--- src/rtl/yutorina_gpr_wb_pkg.sv ---
// Shared GPR types and writeback-controller constants (late-queue depth, pointer width).
// Imported by yutorina_wb_fifo and yutorina_gpr_wb.
package yutorina_gpr_wb_pkg;

    localparam int GPR_NUM     = 32;
    localparam int GPR_ADDR_W  = 5;
    localparam int WORD_DATA_W = 32;

    typedef logic [GPR_ADDR_W-1:0]  GprAddrBus;
    typedef logic [WORD_DATA_W-1:0] WordDataBus;

    localparam GprAddrBus GPR_ZERO = '0;

    localparam int LQ_DEPTH_DEF = 2;

    typedef struct packed {
        GprAddrBus  addr;
        WordDataBus data;
    } lq_entry_t;

    // Source selected for the register-file write port in a given cycle.
    typedef enum logic [1:0] {
        SRC_NONE = 2'd0,
        SRC_PIPE = 2'd1,
        SRC_LATE = 2'd2
    } wb_src_e;

    function automatic int lq_ptr_w(input int depth);
        return (depth > 1) ? $clog2(depth) : 1;
    endfunction

endpackage

--- src/rtl/yutorina_wb_fifo.sv ---
// Late-result queue: synchronous FIFO of {addr, data} with full/empty flags and
// a combinational head; storage is not reset, only pointers and count are.
module yutorina_wb_fifo
    import yutorina_gpr_wb_pkg::*;
#(
    parameter int DEPTH = LQ_DEPTH_DEF,
    parameter int PTR_W = lq_ptr_w(DEPTH)
) (
    input  logic      clk,
    input  logic      rst,
    input  logic      i_push,
    input  lq_entry_t i_din,
    input  logic      i_pop,
    output lq_entry_t o_head,
    output logic      o_full,
    output logic      o_empty
);

    lq_entry_t        r_mem [DEPTH];
    logic [PTR_W-1:0] r_wr_ptr;
    logic [PTR_W-1:0] r_rd_ptr;
    logic [PTR_W:0]   r_count;

    logic w_do_push;
    logic w_do_pop;

    assign o_full    = (r_count == (PTR_W+1)'(DEPTH));
    assign o_empty   = (r_count == '0);
    assign o_head    = r_mem[r_rd_ptr];
    assign w_do_push = i_push & ~o_full;
    assign w_do_pop  = i_pop & ~o_empty;

    always_ff @(posedge clk or negedge rst) begin
        if (!rst) begin
            r_wr_ptr <= '0;
            r_rd_ptr <= '0;
            r_count  <= '0;
        end else begin
            if (w_do_push) r_wr_ptr <= r_wr_ptr + PTR_W'(1);
            if (w_do_pop)  r_rd_ptr <= r_rd_ptr + PTR_W'(1);
            case ({w_do_push, w_do_pop})
                2'b10:   r_count <= r_count + (PTR_W+1)'(1);
                2'b01:   r_count <= r_count - (PTR_W+1)'(1);
                default: r_count <= r_count;
            endcase
        end
    end

    always_ff @(posedge clk) begin
        if (w_do_push) r_mem[r_wr_ptr] <= i_din;
    end

endmodule

--- src/rtl/yutorina_gpr_wb.sv ---
// GPR writeback controller: sole owner of the register-file write port, merging pipeline
// and late results with a pending-destination scoreboard. Optional checks: YUTORINA_WB_ASSERT_EN.
module yutorina_gpr_wb
    import yutorina_gpr_wb_pkg::*;
#(
    parameter int LQ_DEPTH = LQ_DEPTH_DEF
) (
    input  logic       clk,
    input  logic       rst,
    input  logic       pipe_we_,
    input  GprAddrBus  pipe_addr,
    input  WordDataBus pipe_data,
    input  logic       late_issue,
    input  GprAddrBus  late_issue_addr,
    input  logic       late_valid,
    input  GprAddrBus  late_addr,
    input  WordDataBus late_data,
    output logic       late_ready,
    input  GprAddrBus  chk_addr1,
    input  GprAddrBus  chk_addr2,
    input  GprAddrBus  chk_dst,
    output logic       busy,
    output logic       gpr_we_,
    output GprAddrBus  gpr_w_addr,
    output WordDataBus gpr_w_data
);

    if (LQ_DEPTH < 2 || (LQ_DEPTH & (LQ_DEPTH - 1)) != 0) begin : g_bad_depth
        $error("yutorina_gpr_wb: LQ_DEPTH must be a power of two >= 2");
    end

    logic [GPR_NUM-1:0] r_sb;
    logic [GPR_NUM-1:0] w_sb_nxt;
    logic               r_we_;
    GprAddrBus          r_addr;
    WordDataBus         r_data;

    lq_entry_t w_lq_head;
    lq_entry_t w_lq_din;
    logic      w_lq_full;
    logic      w_lq_empty;
    logic      w_late_acc;
    logic      w_push;
    logic      w_pop;
    logic      w_pipe_wr;
    wb_src_e   w_src;

    assign late_ready = ~w_lq_full;
    assign w_late_acc = late_valid & late_ready;
    // r0 late results complete the handshake but never occupy a queue slot.
    assign w_push     = w_late_acc & (late_addr != GPR_ZERO);
    assign w_lq_din   = '{addr: late_addr, data: late_data};
    assign w_pipe_wr  = ~pipe_we_ & (pipe_addr != GPR_ZERO);
    assign w_pop      = (w_src == SRC_LATE);

    yutorina_wb_fifo #(
        .DEPTH (LQ_DEPTH),
        .PTR_W (lq_ptr_w(LQ_DEPTH))
    ) u_lq (
        .clk     (clk),
        .rst     (rst),
        .i_push  (w_push),
        .i_din   (w_lq_din),
        .i_pop   (w_pop),
        .o_head  (w_lq_head),
        .o_full  (w_lq_full),
        .o_empty (w_lq_empty)
    );

    always_comb begin
        w_src = SRC_NONE;
        if (w_pipe_wr) begin
            w_src = SRC_PIPE;
        end else if (!w_lq_empty) begin
            w_src = SRC_LATE;
        end
    end

    always_ff @(posedge clk or negedge rst) begin
        if (!rst) begin
            r_we_  <= 1'b1;
            r_addr <= '0;
            r_data <= '0;
        end else begin
            case (w_src)
                SRC_PIPE: begin
                    r_we_  <= 1'b0;
                    r_addr <= pipe_addr;
                    r_data <= pipe_data;
                end
                SRC_LATE: begin
                    r_we_  <= 1'b0;
                    r_addr <= w_lq_head.addr;
                    r_data <= w_lq_head.data;
                end
                default: r_we_ <= 1'b1;
            endcase
        end
    end

    // Clear is applied before set so an issue to the register being released wins.
    always_comb begin
        w_sb_nxt = r_sb;
        if (w_pop) w_sb_nxt[w_lq_head.addr] = 1'b0;
        if (late_issue && (late_issue_addr != GPR_ZERO)) w_sb_nxt[late_issue_addr] = 1'b1;
        w_sb_nxt[GPR_ZERO] = 1'b0;
    end

    always_ff @(posedge clk or negedge rst) begin
        if (!rst) r_sb <= '0;
        else      r_sb <= w_sb_nxt;
    end

    assign busy       = r_sb[chk_addr1] | r_sb[chk_addr2] | r_sb[chk_dst];
    assign gpr_we_    = r_we_;
    assign gpr_w_addr = r_addr;
    assign gpr_w_data = r_data;

`ifdef YUTORINA_WB_ASSERT_EN
    logic       r_chk_hold;
    GprAddrBus  r_chk_addr;
    WordDataBus r_chk_data;

    always_ff @(posedge clk or negedge rst) begin
        if (!rst) r_chk_hold <= 1'b0;
        else      r_chk_hold <= late_valid & ~late_ready;
    end

    always_ff @(posedge clk) begin
        r_chk_addr <= late_addr;
        r_chk_data <= late_data;
    end

    always @(posedge clk) begin
        if (rst) begin
            if (w_pipe_wr && r_sb[pipe_addr])
                $error("[%0t] gpr_wb: WAW pipeline write to pending r%0d", $time, pipe_addr);
            if (w_push && !r_sb[late_addr])
                $error("[%0t] gpr_wb: late result to non-pending r%0d", $time, late_addr);
            if (late_issue && (late_issue_addr != GPR_ZERO) && r_sb[late_issue_addr])
                $error("[%0t] gpr_wb: late issue to already pending r%0d", $time, late_issue_addr);
            if (r_chk_hold && late_valid && ((late_addr != r_chk_addr) || (late_data != r_chk_data)))
                $error("[%0t] gpr_wb: late result changed while stalled, r%0d", $time, late_addr);
        end
    end
`endif

endmodule

--- config.mk ---
export PLATFORM = ihp-sg13g2
export DESIGN_NAME = yutorina_gpr_wb
export DESIGN_NICKNAME = d
export VERILOG_FILES = /design/src/rtl/yutorina_gpr_wb_pkg.sv /design/src/rtl/yutorina_wb_fifo.sv /design/src/rtl/yutorina_gpr_wb.sv
export SDC_FILE = /design/constraint.sdc
export NUM_CORES = 1
export LEC_CHECK = 0
export BUFFER_PORTS_ARGS = -buffer_cell sg13g2_buf_4
export CAP_MARGIN = 0
export CORE_MARGIN = 20
export CORE_UTILIZATION = 35
export DETAILED_ROUTE_END_ITERATION = 12
export GPL_TIMING_DRIVEN = 0
export PLACE_DENSITY = 0.53
export SYNTH_ARGS = -nofsm -noshare
export SYNTH_HDL_FRONTEND = slang
export SYNTH_SLANG_ARGS = --single-unit
export TNS_END_PERCENT = 100
--- constraint.sdc ---
create_clock -name clk -period 1.27 [get_ports clk]
set_clock_uncertainty 0.05 [all_clocks]
set_input_delay 0.127 -clock clk [delete_from_list [all_inputs] [get_ports clk]]
set_output_delay 0.127 -clock clk [all_outputs]
set_load 0.01 [all_outputs]
==> results.toml, run 1 <==
[clocking]
cts_sinks = 147
clk_pin_slew_ns = 0.02
root_buffer = "buf_8"
clockBufferDepth = 3
tritoncts.num_buffers = 49
cts_tree = "built"
htreeDepth = 5
clk_latency_ns = 0.37

[setup_path]
critPathLaunchType = "register"
crit_type = "reg2out"
critPathRequiredTime_ns = 1.09
cp_data_arrival_time_ns = 1.35
path_cells = "mux4_1 -> mux2_1 -> a22oi_1 -> nand4_1 -> or4_1 -> buf_4"
path_buf_inv = 1
path_max_fanout = 4
slowest_delay_ns = 0.21
path_delay_family = "multiplexers"
worstSetupEndpointType = "primary output"
slowest_stage = "mux4_1"

[cells_and_area]
final_common_cell = "buf_4"
final_cell_mix = "143 x buf_4, 134 x dfrbpq_1, 103 x o21ai_1, 87 x mux2_1, 81 x dlygate4sd3_1"
final-seq-area_sq_um = 7220
final_cell_area_sq_um = 20400
fill_cells = 2063
synthToLayoutAreaGrowth_pct = 50.8
fin_cells = 1122
layout.nets = 1210
antenna_cells = 0
drive_above_1_share_pct = 26.6
multi_input_area_sq_um = 5900

[power_and_ir_drop]
clkPwrFrac_pct = 23.0
p_int_uw = 17700
power.density_nw_per_um2 = 1160
power.switching_uw = 5950
switching_share_pct = 25.2
seqPwrFrac_pct = 43.5
power_leakage_uw = 1.28
p_comb_share_pct = 33.4
ir_worst_vdd_uv = 16400
total_power_uw = 23600

[sta]
maxSlewHeadroom_pct = 87.1
fin_crit_ns = 1.53
finalSetupViolCount = 1
fin_crit_sh_pct = 120
hold_violations = 0
rsz0062_at_grt = "yes"
max_clock_freq_ghz = 0.655
drv_slew = 0
fin_ws_ns = -0.256
fanout_violations = 1
worst_pin_slew_ns = 0.322
finalSetupTns_ns = -0.256

[yosys]
synth.avg_cell_area_sq_um = 19.4
ys_warn_count = 1
synth_cells = 700
yosys.area.top_type_share_pct = 53.1
synth_area_leaders = "dfrbpq_1 53%, mux2_1 12%, o21ai_1 6.9%"
synth_flop_cell = "dfrbpq_1"
synth_area_leader_cell = "dfrbpq_1"
netlist_area_sq_um = 13500
synth.distinct_cells = 36
ys_seq_elements = 147
synth_seq_area_share_pct = 53.1

[global_routing]
track_usage_pct = 8.01
grt_pass1_wl_mm = 49.9
grt_max_degree = 17
grt_pass1_vias = 6733
antenna_found_initial = 0
grt-ovfl-total = 0

[floorplanning]
row_count = 51
start_util_pct = 35.8
die-area_sq_um = 56100
tapCellCount = 0
die_w_microns = 237
die_height_microns = 237
ios = 139
core_area_sq_um = 37800

[routing]
metal3_length_mm = 15.9
route.detailed.drc = 0
wl_metal2_mm = 17.9
top_layer_used = "Metal5"
wl_per_cell_microns = 30.6
drtAntennaViolNets = 0
wl_metal4_microns = 463
dr.pass1.iters = 4
first_iter_violations = 290
wl_mm = 34.3
routed_via_density = 5.66
num_vias = 6355

[placed_design]
dpl-instance-area_sq_um = 16300
placed_cells_incl_taps = 951
routabilityCongestion = 0.531
hpwl_mm = 25.6
port_buffers = 129

[run]
max-cap-violations = 0

[worst_hold_path]
min_path_type = "in2reg"

[run_status]
violations = "max-fanout violations, negative setup slack"
outcome = "complete, but fails checks"
-- Yosys cell counts, types with 2 or more instances --
library cell,number
dfrbpq_1,147
o21ai_1,103
mux2_1,87
nand2_1,80
a21oi_1,74
nand2b_1,40
buf_1,31
mux4_1,19
nor2b_1,18
buf_2,15
nand4_1,10
nor2_1,10
inv_1,8
buf_4,7
nand3_1,7
a221oi_1,4
nor3_1,4
or2_1,4
or3_1,4
a22oi_1,3
nor4_1,3
a21o_1,2
and2_1,2
mux2_2,2
nor2b_2,2
or4_1,2
xnor2_1,2
xor2_1,2
-- layer usage --
layer	GRT usage [%]	vias to the layer above
Metal2	19.2	2876
Metal5	0	-
Metal4	0	4
Metal1	-	3385
Metal3	13.4	90
-- sequential cells by signal (all words and copies together), names as in the netlist --
name and cells:
gpr_w_data 32, r_sb 31, u_lq.r_wr_ptr 1, gpr_w_addr 5, u_lq.r_rd_ptr 1, u_lq.r_mem 74, u_lq.r_count 2, gpr_we_ 1
-- cell families after synthesis --
kind of cell	synth area share, %
buffers and inverters	4.24
and+or+nand+nor	12.0
AOI/OAI and AO/OA	12.8
other	0.0536
xor gates and xnor gates	0.428
DFF	53.1
muxes	17.3
-- repair_timing --
| action | in CTS | in global routing |
|---|---|---|
| pin swaps | 12 | 23 |
| endpoints found under the hold margin | 134 | 0 |
| endpoints found under the setup margin | 134 | 91 |
| setup buffers | 15 | 18 |
| gates resized for setup | 83 | 73 |
| hold buffers | 81 | 0 |
-- layout make-up --
class | instances | area share [%]
buffer | 51 | 3.63
clock buffer | 49 | 7.36
clock inverter | 13 | 0.346
inverter | 8 | 0.222
multi-input combinational | 489 | 28.9
sequential | 147 | 35.4
tie | 74 | 2.63
timing repair buffer | 291 | 21.6
-- worst min-delay path: cells and delay by family --
kind	cells	cell delay, ns
and+or+nand+nor	1	0.18
buffers and inverters	1	0.06
AOI/OAI and AO/OA	1	0.09
-- power by group through the flow --
stage,logic [uW],registers (uW),clock network (uW)
2_1_floorplan,3930,10000,0
3_3_place_gp,5820,10200,0
3_5_place_dp,6100,10300,0
4_1_cts,6950,10300,5500
5_1_grt,8560,10500,5730
6_report,7900,10300,5450
-- through the flow --
step / hold WS, ns / utilization [%] / setup WS, ns
after CTS: 0.0499 / 52.1 / -0.281
final: 0.0786 / 54.0 / -0.256
after global placement: 0.227 / 42.1 / -0.0932
after global routing: 0.0542 / 54.0 / -0.358
after floorplan: 0.173 / - / 0.0877
after detailed placement: 0.229 / 43.1 / -0.564
-- worst paths after layout --
path / from / endpoint / slack, ns / depth (start not counted)
worst max-delay path: r_sb[11] / busy / -0.26 / 6
worst min-delay path: late_issue_addr[1] / r_sb[31] / 0.08 / 3
worst max register to register: u_lq.r_rd_ptr / r_sb[9] / 0.02 / 10
worst min register to register: u_lq.r_mem[0][34] / u_lq.r_mem[0][34] / 0.23 / 2
max in group asynchronous: rst / r_sb[11] / 0.44 / 5
min in group asynchronous: rst / r_sb[5] / 0.22 / 3
(Power assumes the default switching activity.)
==> inputs of run 2 (changes only) <==
--- a/config.mk
+++ b/config.mk
@@ -11,6 +11,7 @@
 export CORE_UTILIZATION = 35
 export DETAILED_ROUTE_END_ITERATION = 12
 export GPL_TIMING_DRIVEN = 0
+export MAX_ROUTING_LAYER = Metal4
 export PLACE_DENSITY = 0.53
 export SYNTH_ARGS = -nofsm -noshare
 export SYNTH_HDL_FRONTEND = slang
==> run 2 against run 1 <==
Compared with the run above:
- the run still ends with max-fanout violations, negative setup slack unresolved
- power decreased by 0.38%
- routed wire length about the same
- cell count about the same
- die area is the same
- hold slack worse by 0.0060 ns
- non-clock buffer count grew 1
- first-iteration DRC count is 11% lower
- global-route usage grew 3.1 points
- critical path type unchanged
==> results.toml, run 2 (synthesized netlist as in run 1, its figures left out) <==
[sta]
worst_pin_slew_ns = 0.348
max_clock_freq_ghz = 0.655
drv_slew = 0
rsz0062_at_grt = "yes"
fanout_violations = 1
hold_violations = 0
whs_ns = 0.0725
finalSetupViolCount = 1
fin_ws_ns = -0.257
fin_crit_sh_pct = 120
maxSlewHeadroom_pct = 86.1
fin_crit_ns = 1.53

[global_routing]
grt-ovfl-total = 0
grt_pass1_vias = 6766
grt_max_degree = 17
track_usage_pct = 11.1
grt_pass1_wl_mm = 50.0
antenna_found_initial = 0

[clocking]
clk_latency_ns = 0.37
htreeDepth = 5
cts_tree = "built"
cts_sinks = 147
clockBufferDepth = 3
tritoncts.num_buffers = 49
root_buffer = "buf_8"
clk_pin_slew_ns = 0.03

[power_and_ir_drop]
switching_share_pct = 25.1
power.switching_uw = 5910
p_comb_share_pct = 33.3
total_power_uw = 23500
power.density_nw_per_um2 = 1150
seqPwrFrac_pct = 43.6
ir_worst_vdd_uv = 16400
clkPwrFrac_pct = 23.1
power_leakage_uw = 1.28
p_int_uw = 17600

[run_status]
outcome = "complete, but fails checks"
violations = "max-fanout violations, negative setup slack"

[floorplanning]
die_height_microns = 237
ios = 139
start_util_pct = 35.8
row_count = 51
die_w_microns = 237
die-area_sq_um = 56100
core_area_sq_um = 37800
tapCellCount = 0

[run]
max-cap-violations = 0

[routing]
wl_mm = 34.3
routed_via_density = 5.68
metal3_length_mm = 16.0
drtAntennaViolNets = 0
route.detailed.drc = 0
wl_metal2_mm = 17.9
wl_metal4_microns = 412
num_vias = 6374
first_iter_violations = 258
wl_per_cell_microns = 30.5
dr.pass1.iters = 4

[cells_and_area]
fill_cells = 2072
synthToLayoutAreaGrowth_pct = 50.5
drive_above_1_share_pct = 26.1
largest_reg_flops = 74
regMostFlops = "u_lq.r_mem"
final_common_cell = "buf_4"
final_util_pct = 53.9
antenna_cells = 0
final_cell_mix = "144 x buf_4, 134 x dfrbpq_1, 103 x o21ai_1, 87 x mux2_1, 81 x dlygate4sd3_1"
layout.nets = 1211

[setup_path]
path_max_fanout = 4
critPathRequiredTime_ns = 1.09
cp_data_arrival_time_ns = 1.35
path_delay_family = "multiplexers"
path_cells = "mux4_1 -> mux2_1 -> a22oi_1 -> nand4_1 -> or4_1 -> buf_4"
worstSetupEndpointType = "primary output"
slowest_stage = "mux4_1"
slowest_delay_ns = 0.21
r2r-start = "u_lq.r_rd_ptr"
crit_start = "r_sb[11]"
path_buf_inv = 1
critPathLaunchType = "register"
crit_type = "reg2out"

[worst_hold_path]
min-delay-start = "late_issue_addr[1]"
min_path_type = "in2reg"

[placed_design]
hpwl_mm = 25.6
routabilityCongestion = 0.661
port_buffers = 129
==> run 2: cell count changes in the layout (fill, tap and decap cells not counted) <==
cell,previous run,this run
buf_4,143,144
nand2_2,9,6
nand2_1,72,75
buf_2,23,24
a21oi_1,56,59
a21oi_2,19,16
buf_16,30,29
==> run 2: worst paths after layout <==
path | to | slack [ns] | depth (start not counted)
hold / removal | r_sb[31] | 0.07 | 3
setup / recovery | busy | -0.26 | 6
setup reg to reg | r_sb[28] | 0.02 | 9
min in group asynchronous | r_sb[5] | 0.22 | 3
max in group asynchronous | r_sb[14] | 0.45 | 5
hold reg to reg | u_lq.r_mem[0][34] | 0.23 | 2
==> run 2: stage by stage <==
step | instance area, sq um | instances | setup TNS [ns] | setup WS [ns]
global route | 20400 | 1123 | -1.07 | -0.357
global placement | 16000 | 902 | -3.92 | -0.0932
finish | 20400 | 1123 | -0.257 | -0.257
CTS | 19700 | 1108 | -0.281 | -0.281
floorplan | 14100 | 773 | 0 | 0.0877
detailed placement | 16300 | 951 | -42.72 | -0.564
==> run 2: area by class of cell <==
| class | instances | area [sq um] | area share [%] |
|---|---|---|---|
| clock buffer | 49 | 1500 | 7.38 |
| tie | 74 | 537 | 2.63 |
| multi-input combinational | 489 | 5870 | 28.8 |
| inverter | 8 | 45.4 | 0.222 |
| buffer | 51 | 733 | 3.60 |
| timing repair buffer | 292 | 4400 | 21.6 |
| clock inverter | 13 | 70.8 | 0.347 |
| sequential | 147 | 7220 | 35.4 |
==> run 2: power groups by stage <==
stage | clock [uW] | sequential [uW] | combinational, uW
6_report | 5430 | 10300 | 7840
2_1_floorplan | 0 | 10000 | 3930
5_1_grt | 5730 | 10500 | 8480
3_5_place_dp | 0 | 10300 | 6100
3_3_place_gp | 0 | 10200 | 5820
4_1_cts | 5500 | 10300 | 6950
==> run 2: worst min-delay path: stages <==
cell and delay [ns]:
buf_4 0.06, nand2_1 0.18, o21ai_1 0.09
==> run 2: repair_timing <==
item                                   4_1_cts  5_1_grt
endpoints found under the hold margin      134        0
setup buffers                               15       19
setup endpoints to repair                  134       91
cloned                                       0        0
pin swaps                                   12       18
resized for setup                           83       65
hold buffers                                81        0
==> run 2: routing by layer <==
| layer | vias up | global-route usage (%) | part of all wire (%) |
|---|---|---|---|
| Metal1 | 3385 | - | - |
| Metal5 | - | - | 0 |
| Metal3 | 78 | 13.4 | 47 |
| Metal2 | 2911 | 19.2 | 52 |
| Metal4 | 0 | 0 | 1.2 |
==> inputs of run 3 (changes only) <==
==> constraint.sdc (replaced) <==
create_clock -name clk -period 1.8 [get_ports clk]
set_clock_uncertainty 0.05 [all_clocks]
set_input_delay 0.18 -clock clk [delete_from_list [all_inputs] [get_ports clk]]
set_output_delay 0.18 -clock clk [all_outputs]
set_load 0.01 [all_outputs]
==> run 3 against run 2 <==
Compared with the run above:
- the flow finishes with violations (max-fanout violations)
- hold slack worse by 0.049 ns
- sequential share of layout area up 2.1 points
- register-to-register slack better by 0.12 ns
- clock power down 29%
- die area unchanged
- critical path depth up 4
- critical endpoint is now gpr_w_data[11]
- largest power group unchanged
==> results.toml, run 3 (synthesized netlist as in run 1, its figures left out) <==
[sta]
worst_pin_slew_ns = 0.350
max_clock_freq_ghz = 0.587
finalSetupViolCount = 0
fanout_violations = 1
maxSlewHeadroom_pct = 86.1
finalSetupTns_ns = 0
rsz0062_at_grt = "no"
drv_slew = 0
fin_crit_ns = 1.70
hold_violations = 0
fin_crit_sh_pct = 94.7

[clocking]
cts_tree = "built"
clockBufferDepth = 3
clk_latency_ns = 0.37
tritoncts.num_buffers = 49
cts_sinks = 147
clk_pin_slew_ns = 0.03
htreeDepth = 5
root_buffer = "buf_8"

[setup_path]
reg2reg_depth = 9
critPathLaunchType = "input port"
worstSetupEndpointType = "register"
path_max_fanout = 8
critPathRequiredTime_ns = 1.99
r2r-end = "gpr_w_data[30]"
ff2ff_setup_slack_ns = 0.14
r2r-start = "u_lq.r_count[0]"
crit_type = "in2reg"
crit_start = "pipe_addr[3]"
cp_data_arrival_time_ns = 1.90

[cells_and_area]
fin_cells = 1092
antenna_cells = 0
final_common_cell = "dfrbpq_1"
final_cell_mix = "147 x dfrbpq_1, 136 x buf_4, 103 x o21ai_1, 87 x mux2_1, 80 x nand2_1"
drive_above_1_share_pct = 20.0
regMostFlops = "u_lq.r_mem"
largest_reg_flops = 74
final_util_pct = 50.7
synthToLayoutAreaGrowth_pct = 41.6
layout.nets = 1180

[global_routing]
track_usage_pct = 11.0
grt_pass1_vias = 6715
grt-ovfl-total = 0
grt_max_degree = 17
grt_pass1_wl_mm = 49.5
antenna_found_initial = 0

[floorplanning]
ios = 139
row_count = 51
tapCellCount = 0
die_w_microns = 237
die-area_sq_um = 56100
die_height_microns = 237
start_util_pct = 35.8
core_area_sq_um = 37800

[routing]
route.detailed.drc = 0
dr.pass1.iters = 6
wl_per_cell_microns = 30.7
first_iter_violations = 239
routed_via_density = 5.70
wl_mm = 33.5
drtAntennaViolNets = 0
num_vias = 6228

[power_and_ir_drop]
seqPwrFrac_pct = 46.7
power.switching_uw = 3910
power_leakage_uw = 1.32
total_power_uw = 15400
p_int_uw = 11500
clkPwrFrac_pct = 24.8
ir_worst_vdd_uv = 11500
switching_share_pct = 25.3
power.density_nw_per_um2 = 805
p_comb_share_pct = 28.5

[run_status]
violations = "max-fanout violations"
outcome = "complete, but fails checks"

[placed_design]
port_buffers = 129
routabilityCongestion = 0.661
placed_cells_incl_taps = 951
hpwl_mm = 25.6

[worst_hold_path]
hold_path_end = "r_sb[27]"
min-delay-start = "late_issue_addr[4]"
min_path_type = "in2reg"
min_path_cells = 3

[run]
max-cap-violations = 0
-- run 3: cell types whose count changed in the layout (fill, tap and decap cells not counted), sizes merged --
cell	delta
dlygate4sd3	-2
buf	-29
-- run 3: what timing repair did --
item,CTS,global route
pin swaps,0,0
hold buffers,78,1
setup buffers,0,0
resized for setup,1,7
setup endpoints to repair,2,48
endpoints found under the hold margin,114,1
-- run 3: how the worst max path moves through the flow --
| stage | slack (ns) | cells past startpoint | endpoint |
|---|---|---|---|
| detailed placement | -0.07 | 10 | u_lq.r_mem[1][18] |
| finish | 0.1 | 10 | gpr_w_data[11] |
| global placement | 0.33 | 7 | busy |
| global route | 0.007 | 11 | gpr_w_data[18] |
| CTS | 0.006 | 11 | gpr_w_data[29] |
| floorplan | 0.51 | 6 | busy |
-- run 3: stage by stage --
stage               setup slack (ns)  hold slack, ns  cell area (sq um)
floorplan                      0.512           0.210              14100
global placement               0.331           0.227              16000
detailed placement           -0.0717           0.229              16300
CTS                          0.00622        0.000730              19200
global route                 0.00709        0.000346              19200
finish                        0.0959          0.0230              19200
-- run 3: layer usage --
layer / share of wire (%) / wire, microns / GRT usage (%)
Metal4: 1.6 / 535 / 0
Metal5: 0 / 0 / -
Metal2: 51 / 17200 / 18.9
Metal3: 47 / 15700 / 13.4
-- run 3: critical path, cell delays in order --
cell	delay, ns
dlygate4sd3_1	0.37
buf_4	0.10
nor2_1	0.04
a21oi_1	0.06
buf_1	0.21
buf_2	0.14
buf_1	0.20
buf_1	0.20
buf_1	0.27
o21ai_1	0.11
-- run 3: final cells by class --
cell class	instances	area (sq um)
Clock inverter	13	70.8
Clock buffer	49	1500
Inverter	8	43.5
Tie cell	74	537
Fill cell	2144	18700
Buffer	55	532
Sequential cell	147	7200
Timing Repair Buffer	257	3530
Multi-Input combinational cell	489	5770
-- run 3: power by group through the flow --
stage	Clock, uW	Combinational [uW]	Sequential, uW
6_report	3830	4410	7200
5_1_grt	4040	4860	7350
4_1_cts	3880	4430	7220
3_5_place_dp	0	4300	7250
3_3_place_gp	0	4110	7230
2_1_floorplan	0	2770	7070
